$ cat src/rtl/debug_uart_tx.sv
// Debug-port UART transmitter: snapshots seven 8-bit ports on start and sends
// them as one 8N1 frame (sync, seven data bytes, additive checksum).
module debug_uart_tx #(
  parameter int          CLKS_PER_BIT = 434,
  parameter logic [7:0]  SYNC_BYTE    = 8'hA5
) (
  input  logic       clk,
  input  logic       nreset,
  input  logic       start,
  input  logic [7:0] debug_port1,
  input  logic [7:0] debug_port2,
  input  logic [7:0] debug_port3,
  input  logic [7:0] debug_port4,
  input  logic [7:0] debug_port5,
  input  logic [7:0] debug_port6,
  input  logic [7:0] debug_port7,
  output logic       tx,
  output logic       busy,
  output logic       frame_done
);

  // state     | meaning
  // IDLE      | line high, waiting for start
  // START_BIT | driving the start bit (0) of the current byte
  // DATA_BITS | driving data bits LSB first
  // STOP_BIT  | driving the stop bit (1); last byte returns to IDLE
  typedef enum logic [1:0] {IDLE, START_BIT, DATA_BITS, STOP_BIT} state_t;

  localparam int          TW   = $clog2(CLKS_PER_BIT);
  localparam logic [TW-1:0] LOAD = TW'(CLKS_PER_BIT - 1);

  state_t          state_q, state_d;
  logic [TW-1:0]   timer_q, timer_d;
  logic [2:0]      bit_idx_q, bit_idx_d;
  logic [3:0]      byte_idx_q, byte_idx_d;
  logic [7:0]      snap_q [7];
  logic [7:0]      snap_d [7];
  logic [7:0]      csum_q, csum_d;
  logic            tx_q, tx_d;
  logic            busy_q, busy_d;
  logic            done_q, done_d;

  logic [7:0]      cur_byte;
  logic [7:0]      port_sum;
  logic            timer_last;

  assign tx         = tx_q;
  assign busy       = busy_q;
  assign frame_done = done_q;

  assign timer_last = (timer_q == '0);
  assign port_sum   = debug_port1 + debug_port2 + debug_port3 + debug_port4 +
                      debug_port5 + debug_port6 + debug_port7;

  always_comb begin
    cur_byte = SYNC_BYTE;
    case (byte_idx_q)
      4'd0:    cur_byte = SYNC_BYTE;
      4'd1:    cur_byte = snap_q[0];
      4'd2:    cur_byte = snap_q[1];
      4'd3:    cur_byte = snap_q[2];
      4'd4:    cur_byte = snap_q[3];
      4'd5:    cur_byte = snap_q[4];
      4'd6:    cur_byte = snap_q[5];
      4'd7:    cur_byte = snap_q[6];
      default: cur_byte = csum_q;
    endcase
  end

  always_comb begin
    state_d    = state_q;
    timer_d    = timer_q;
    bit_idx_d  = bit_idx_q;
    byte_idx_d = byte_idx_q;
    snap_d     = snap_q;
    csum_d     = csum_q;
    tx_d       = tx_q;
    busy_d     = busy_q;
    done_d     = 1'b0;

    case (state_q)
      IDLE: begin
        tx_d   = 1'b1;
        busy_d = 1'b0;
        if (start) begin
          snap_d[0]  = debug_port1;
          snap_d[1]  = debug_port2;
          snap_d[2]  = debug_port3;
          snap_d[3]  = debug_port4;
          snap_d[4]  = debug_port5;
          snap_d[5]  = debug_port6;
          snap_d[6]  = debug_port7;
          csum_d     = port_sum;
          byte_idx_d = 4'd0;
          bit_idx_d  = 3'd0;
          timer_d    = LOAD;
          tx_d       = 1'b0;
          busy_d     = 1'b1;
          state_d    = START_BIT;
        end
      end

      START_BIT: begin
        if (timer_last) begin
          timer_d   = LOAD;
          bit_idx_d = 3'd0;
          tx_d      = cur_byte[0];
          state_d   = DATA_BITS;
        end else begin
          timer_d = timer_q - 1'b1;
        end
      end

      DATA_BITS: begin
        if (timer_last) begin
          timer_d = LOAD;
          if (bit_idx_q == 3'd7) begin
            tx_d    = 1'b1;
            state_d = STOP_BIT;
          end else begin
            bit_idx_d = bit_idx_q + 3'd1;
            tx_d      = cur_byte[bit_idx_q + 3'd1];
          end
        end else begin
          timer_d = timer_q - 1'b1;
        end
      end

      STOP_BIT: begin
        if (timer_last) begin
          if (byte_idx_q != 4'd8) begin
            byte_idx_d = byte_idx_q + 4'd1;
            timer_d    = LOAD;
            tx_d       = 1'b0;
            state_d    = START_BIT;
          end else begin
            // Frame complete; start is re-sampled in this same IDLE cycle.
            byte_idx_d = 4'd0;
            bit_idx_d  = 3'd0;
            timer_d    = '0;
            tx_d       = 1'b1;
            busy_d     = 1'b0;
            done_d     = 1'b1;
            state_d    = IDLE;
          end
        end else begin
          timer_d = timer_q - 1'b1;
        end
      end

      default: begin
        state_d = IDLE;
        tx_d    = 1'b1;
        busy_d  = 1'b0;
      end
    endcase
  end

  always_ff @(posedge clk) begin
    if (!nreset) begin
      state_q    <= IDLE;
      timer_q    <= '0;
      bit_idx_q  <= 3'd0;
      byte_idx_q <= 4'd0;
      csum_q     <= 8'd0;
      tx_q       <= 1'b1;
      busy_q     <= 1'b0;
      done_q     <= 1'b0;
    end else begin
      state_q    <= state_d;
      timer_q    <= timer_d;
      bit_idx_q  <= bit_idx_d;
      byte_idx_q <= byte_idx_d;
      csum_q     <= csum_d;
      tx_q       <= tx_d;
      busy_q     <= busy_d;
      done_q     <= done_d;
    end
  end

  // Snapshot contents are don't-care after reset, so no reset term here.
  always_ff @(posedge clk) begin
    snap_q <= snap_d;
  end

endmodule

$ cat config.mk
export PLATFORM = asap7
export DESIGN_NAME = debug_uart_tx
export DESIGN_NICKNAME = d
export VERILOG_FILES = /design/src/rtl/debug_uart_tx.sv
export SDC_FILE = /design/constraint.sdc
export NUM_CORES = 1
export LEC_CHECK = 0
export BUFFER_PORTS_ARGS = -buffer_cell BUFx2_ASAP7_75t_R
export CORE_ASPECT_RATIO = 2
export CORE_MARGIN = 1.5
export CORE_UTILIZATION = 64
export CORNER = TC
export DETAILED_ROUTE_END_ITERATION = 16
export GPL_TIMING_DRIVEN = 0
export MAX_ROUTING_LAYER = M5
export PLACE_DENSITY = 0.87
export SYNTH_ARGS = -nofsm -noshare
export SYNTH_HDL_FRONTEND = slang
export SYNTH_SLANG_ARGS = --single-unit
$ cat constraint.sdc
# times in ps, capacitances in fF
create_clock -name clk -period 1257 [get_ports clk]
set_input_delay 188.55 -clock clk [delete_from_list [all_inputs] [get_ports clk]]
set_output_delay 188.55 -clock clk [all_outputs]
set_load 1 [all_outputs]
==> results of run 1 <==
==> final timing paths <==
kind,start,to,slack [ps],cells after the start
max reg2reg,byte_idx_q[2]$_SDFFE_PN0P_,tx$_SDFFE_PN1P_,908,8
min,snap_q[33]$_DFFE_PP_,snap_q[33]$_DFFE_PP_,66,2
max,debug_port4[2],csum_q[7]$_SDFFE_PN0P_,545,16
min reg2reg,snap_q[33]$_DFFE_PP_,snap_q[33]$_DFFE_PP_,66,2
==> final cells by class <==
cell class              count  area (sq um)  share of cell area, %
repair buffers             61          4.45                   5.29
plain buffers              29          2.65                   3.16
clock inverters             3         0.248                  0.295
clock buffers              13          1.98                   2.36
inverters                  71          3.18                   3.78
multi-input cells         392          43.5                   51.8
well taps                 110          3.21                   3.82
flip-flops and latches     85          24.8                   29.5
==> worst max-delay path: cells and delay by family <==
kind                     cells  cell delay [ps]
AO/OA/AOI/OAI                1               25
XOR/XNOR                     1               30
adder cells (fa/ha/maj)      9              424
buffers and inverters        5               95
==> registers in the layout, summed over array words and instances (netlist names) <==
| signal | flops |
|---|---|
| snap_q | 56 |
| busy | 1 |
| byte_idx_q | 4 |
| timer_q | 9 |
| state_q | 2 |
| frame_done | 1 |
| tx | 1 |
| csum_q | 8 |
| bit_idx_q | 3 |
==> synthesized netlist by cell type, types with 3 or more instances <==
master | n | share of area, %
DFFHQNx1 | 85 | 33
AO21x1 | 72 | 8.5
INVx1 | 68 | 4.0
NOR2x1 | 59 | 7.0
FAx1 | 32 | 8.8
NAND2x1 | 30 | 3.5
AND2x2 | 29 | 3.4
XNOR2x2 | 23 | 5.0
BUFx2 | 20 | 2.0
AND3x1 | 19 | 2.2
OA21x2 | 18 | 2.5
OA211x2 | 16 | 2.5
OAI21x1 | 15 | 2.4
AOI21x1 | 13 | 2.0
OR2x2 | 12 | 1.4
OR3x1 | 9 | 1.1
AND4x1 | 7 | 0.96
OR4x1 | 7 | 0.96
MAJx2 | 6 | 1.1
AO32x1 | 4 | 0.63
BUFx3 | 3 | 0.35
BUFx6f | 3 | 0.59
XOR2x2 | 3 | 0.65
==> cells by family (layout without fill, tap and decap cells) <==
logic type               after synthesis  in the layout  synth area share (%)
AND/OR/NAND/NOR                      178            178                  21.8
AO/OA/AOI/OAI                        150            150                  21.4
buffers and inverters                100            177                  7.86
flip-flops                            85             85                  33.4
adder cells (fa/ha/maj)               38             38                  9.87
XOR/XNOR                              26             26                  5.62
==> layer usage <==
metal  vias to the layer above  wire length [um]  GRT usage [%]
M2                        2846               501           18.5
M4                          71               102           1.99
M5                           0               101           4.46
M1                        1982                 -              -
M3                         350               987           27.0
M6                           0                 0              -
M7                           -                 0              -
==> power by group <==
part	switching (mW)	total (mW)	leakage, nW	internal, mW
clock	0.0295	0.0615	2.99	0.0320
combinational	0.0750	0.163	46.7	0.0875
sequential	0.0166	0.130	19.4	0.114
total	0.121	0.354	69.1	0.233
==> metrics.yaml, run 1 <==
fin_nets: 740
slew_viol_final: 0
drtIter0Drc: 103
port_buffers: 61
areaGrowthSynthToFinish_pct: 13.3
drive_gt1_share_pct: 34.7
vdd_drop_max_v: 0.00177
critPathLaunchType: "primary input"
synth-main-ff-cell: "DFFHQNx1"
place_area_sq_um: 81.8
hp-class: "register to register"
cap_violations: 0
seq_area_frac_synth_pct: 33.4
cp.required_ps: 1310
cts_setup_buffers: 0
path_cells: "BUFx2, INVx1, FAx1, INVx1, FAx1, FAx1, INVx1, FAx1, INVx1, FAx1, MAJx2, MAJx2, MAJx2, MAJx2, XNOR2x2, OA211x2"
crit_top_cell: "FAx1"
final-hold-violation-count: 0
fin_crit_sh_pct: 56.6
viasPerCell: 6.87
syn_nets: 668
layout.cells.non_filler: 764
final_cell_mix: "DFFHQNx1, BUFx2, AO21x1"
firstDrtPassIters: 4
htree_num_levels: 3
arrival_ps: 765
dp.cells: 748
drc: 0
async_flop_share_pct: 0
fp.dieW_um: 10.6
start_util_pct: 66.1
syn-cell-area_sq_um: 74.2
diodes: 0
slew_headroom_pct: 63.1
pin_count: 62
clock_tree.root_cell: "BUFx4"
powerDensity_nw_per_um2: 4220
grt_max_degree: 15
outcome: "finished, final reports clean"
tns_ps: 0
grt_setup_unrepaired: "false"
dieArea_sq_um: 193
cp_max_fo: 4
place_congestion: 0.648
drtAntennaViolNets: 0
vias: 5249
die_h_um: 18.2
fin_crit_ps: 712
track_usage_pct: 14.2
syn-mean-instance-area_sq_um: 0.129
ys_ff_latch: 85
crit_type: "primary input to register"
cts.sinks: 85
yosysUniqueCellTypes: 39
fmax_mhz: 1400
clk_pin_slew_ps: 27
wl_per_cell_um: 2.22
setup_ws_ps: 545
finalSetupViolCount: 0
cts_made_buffers: 9
rows: 55
insertion_delay_ps: 66
synth_cells: 577
worstMarginPinSlew_ps: 118
holdWs_ps: 65.6
endpoint_kind: "register"
core_sq_um: 112
mostFrequentLayoutCell: "DFFHQNx1"
grt_pass1_vias: 5386
fin_area_sq_um: 84.0
dp_hpwl_um: 1410
cts_hold_buf: 0
n_fill_cell: 544
finalClockSkew_ps: 4.49
clk_path_buf_depth: 2
place_ws_ps: 471
grt_overflow: 0
fin_util_pct: 74.9
p_total_mw: 0.354
grt_pass1_wl_um: 2620
cts_tree: "built"
yosys_warnings: 1
finalWirelength_um: 1690
cts_resized: 0
slowest_stage: "FAx1"
leakage_nw: 69.1
cp_slowest_stage_delay_ps: 78
Power figures use the tool's default switching activity.
==> run 2, diff against run 1 <==
--- a/config.mk
+++ b/config.mk
@@ -8,12 +8,12 @@
 export BUFFER_PORTS_ARGS = -buffer_cell BUFx2_ASAP7_75t_R
 export CORE_ASPECT_RATIO = 2
 export CORE_MARGIN = 1.5
-export CORE_UTILIZATION = 64
+export CORE_UTILIZATION = 60
 export CORNER = TC
 export DETAILED_ROUTE_END_ITERATION = 16
 export GPL_TIMING_DRIVEN = 0
 export MAX_ROUTING_LAYER = M5
-export PLACE_DENSITY = 0.87
+export PLACE_DENSITY = 0.83
 export SYNTH_ARGS = -nofsm -noshare
 export SYNTH_HDL_FRONTEND = slang
 export SYNTH_SLANG_ARGS = --single-unit
==> constraint.sdc (replaced) <==
# times in ps, capacitances in fF
create_clock -name clk -period 700 [get_ports clk]
set_input_delay 105 -clock clk [delete_from_list [all_inputs] [get_ports clk]]
set_output_delay 105 -clock clk [all_outputs]
set_load 1 [all_outputs]
==> run 2 against run 1 <==
Net effect: clock skew shrank 0.37 ps; flip-flop and latch count is the same; die area grew 5.1%; via count grew 1.1%; worst hold slack lost 6.9 ps; power grew 79%; largest cell class unchanged; largest power group unchanged.
==> metrics.yaml, run 2 (same netlist as run 1, synthesis figures left out) <==
dieArea_sq_um: 203
finalWirelength_um: 1680
drc: 0
hp-class: "primary input to register"
drtAntennaViolNets: 0
cts.sinks: 85
areaGrowthSynthToFinish_pct: 13.5
cts_hold_buf: 0
wl_per_cell_um: 2.19
grt_max_degree: 15
top_regs: "snap_q x56, timer_q x9, csum_q x8"
path_cells: "BUFx2, INVx1, FAx1, INVx1, FAx1, FAx1, INVx1, FAx1, INVx1, FAx1, MAJx2, MAJx2, MAJx2, MAJx2, XNOR2x2, OA211x2"
start_util_pct: 61.5
vias: 5308
cts_setup_buffers: 0
htree_num_levels: 3
dp_hpwl_um: 1410
port_buffers: 61
drive_gt1_share_pct: 34.7
grt_setup_unrepaired: "false"
finalClockSkew_ps: 4.12
viasPerCell: 6.91
crit_top_cell: "FAx1"
drtIter0Drc: 110
cts_made_buffers: 9
r2r_slack_ps: 353
powerDensity_nw_per_um2: 7550
cp_max_fo: 4
cp.required_ps: 752
grt_pass1_vias: 5415
fin_nets: 740
clk_path_buf_depth: 2
insertion_delay_ps: 65
place_area_sq_um: 81.9
largest-register: "snap_q"
final-hold-violation-count: 0
cp_slowest_stage_delay_ps: 80
min_to: "snap_q[13]$_DFFE_PP_"
diodes: 0
mostFrequentLayoutCell: "DFFHQNx1"
critPathLaunchType: "primary input"
fin_area_sq_um: 84.2
slowest_stage: "FAx1"
final_cell_mix: "DFFHQNx1, BUFx2, AO21x1"
place_congestion: 0.641
holdWs_ps: 58.7
endpoint_kind: "register"
grt_overflow: 0
whs_path_depth: 2
grt_pass1_wl_um: 2650
leakage_nw: 69.1
r2r-start: "byte_idx_q[2]$_SDFFE_PN0P_"
r2r_end: "tx$_SDFFE_PN1P_"
rows: 57
core_sq_um: 121
crit_type: "primary input to register"
clock_tree.root_cell: "BUFx4"
pin_count: 62
min_from: "debug_port6[5]"
largest_register_ffs: 56
vdd_drop_max_v: 0.00230
ff2ff_path_depth: 8
fmax_mhz: 1570
outcome: "finished, final reports clean"
die_h_um: 18.7
fin_crit_ps: 635
worstMarginPinSlew_ps: 123
cts_tree: "built"
cts_resized: 0
fp.dieW_um: 10.9
firstDrtPassIters: 3
n_fill_cell: 633
track_usage_pct: 13.3
slew_viol_final: 0
slew_headroom_pct: 61.5
arrival_ps: 687
fin_crit_sh_pct: 90.7
finalSetupViolCount: 0
clk_pin_slew_ps: 27
cap_violations: 0
-- run 2: cell counts in the layout (fill, tap and decap cells not counted) --
Identical to the previous run, type by type.
-- run 2: worst max-delay path by stage --
stage / from / depth (start not counted) / to / slack, ps
floorplan: debug_port5[2] / 15 / csum_q[7]$_SDFFE_PN0P_ / 60
global placement: debug_port4[2] / 16 / csum_q[7]$_SDFFE_PN0P_ / 12
detailed placement: debug_port4[2] / 16 / csum_q[7]$_SDFFE_PN0P_ / -7
CTS: debug_port4[2] / 16 / csum_q[7]$_SDFFE_PN0P_ / 64
global route: debug_port4[2] / 16 / csum_q[7]$_SDFFE_PN0P_ / 42
finish: debug_port4[2] / 16 / csum_q[7]$_SDFFE_PN0P_ / 65
-- run 2: final cells by class --
| type | count | area (sq um) | area share [%] |
|---|---|---|---|
| flip-flops and latches | 85 | 24.8 | 29.5 |
| multi-input cells | 392 | 43.5 | 51.7 |
| well taps | 114 | 3.32 | 3.95 |
| inverters | 71 | 3.18 | 3.78 |
| plain buffers | 29 | 2.65 | 3.15 |
| clock buffers | 13 | 1.98 | 2.36 |
| clock inverters | 3 | 0.248 | 0.295 |
| repair buffers | 61 | 4.45 | 5.28 |
-- run 2: power breakdown --
group | leakage [nW] | switching, mW | internal, mW
clock | 2.99 | 0.0520 | 0.0575
sequential | 19.4 | 0.0300 | 0.204
combinational | 46.7 | 0.134 | 0.157
total | 69.1 | 0.217 | 0.419
-- run 2: metrics by stage --
stage,total power [mW],util (%),TNS (ps),setup slack (ps),std cells
global placement,0.524,68.0,0,12.0,752
global route,0.652,69.8,0,42.3,768
CTS,0.634,69.8,0,64.5,768
finish,0.635,69.8,0,65.0,768
detailed placement,0.530,68.0,-6.93,-6.93,752
floorplan,0.488,-,0,60.2,577
-- run 2: per-layer routing --
| metal | routed length [um] | share of wire (%) | global-route usage (%) | up-vias |
|---|---|---|---|---|
| M1 | - | - | - | 1981 |
| M2 | 516 | 31 | 17.7 | 2927 |
| M3 | 972 | 58 | 25.4 | 338 |
| M4 | 98 | 5.8 | 1.90 | 62 |
| M5 | 92 | 5.5 | 4.05 | 0 |
| M6 | 0 | 0 | - | 0 |
| M7 | 0 | 0 | - | - |
-- run 2: critical path: cells and delay by family --
kind,cells,cell delay (ps)
fa+ha+maj,9,428
xor+xnor,1,30
buf+inv,5,96
compound gates,1,25
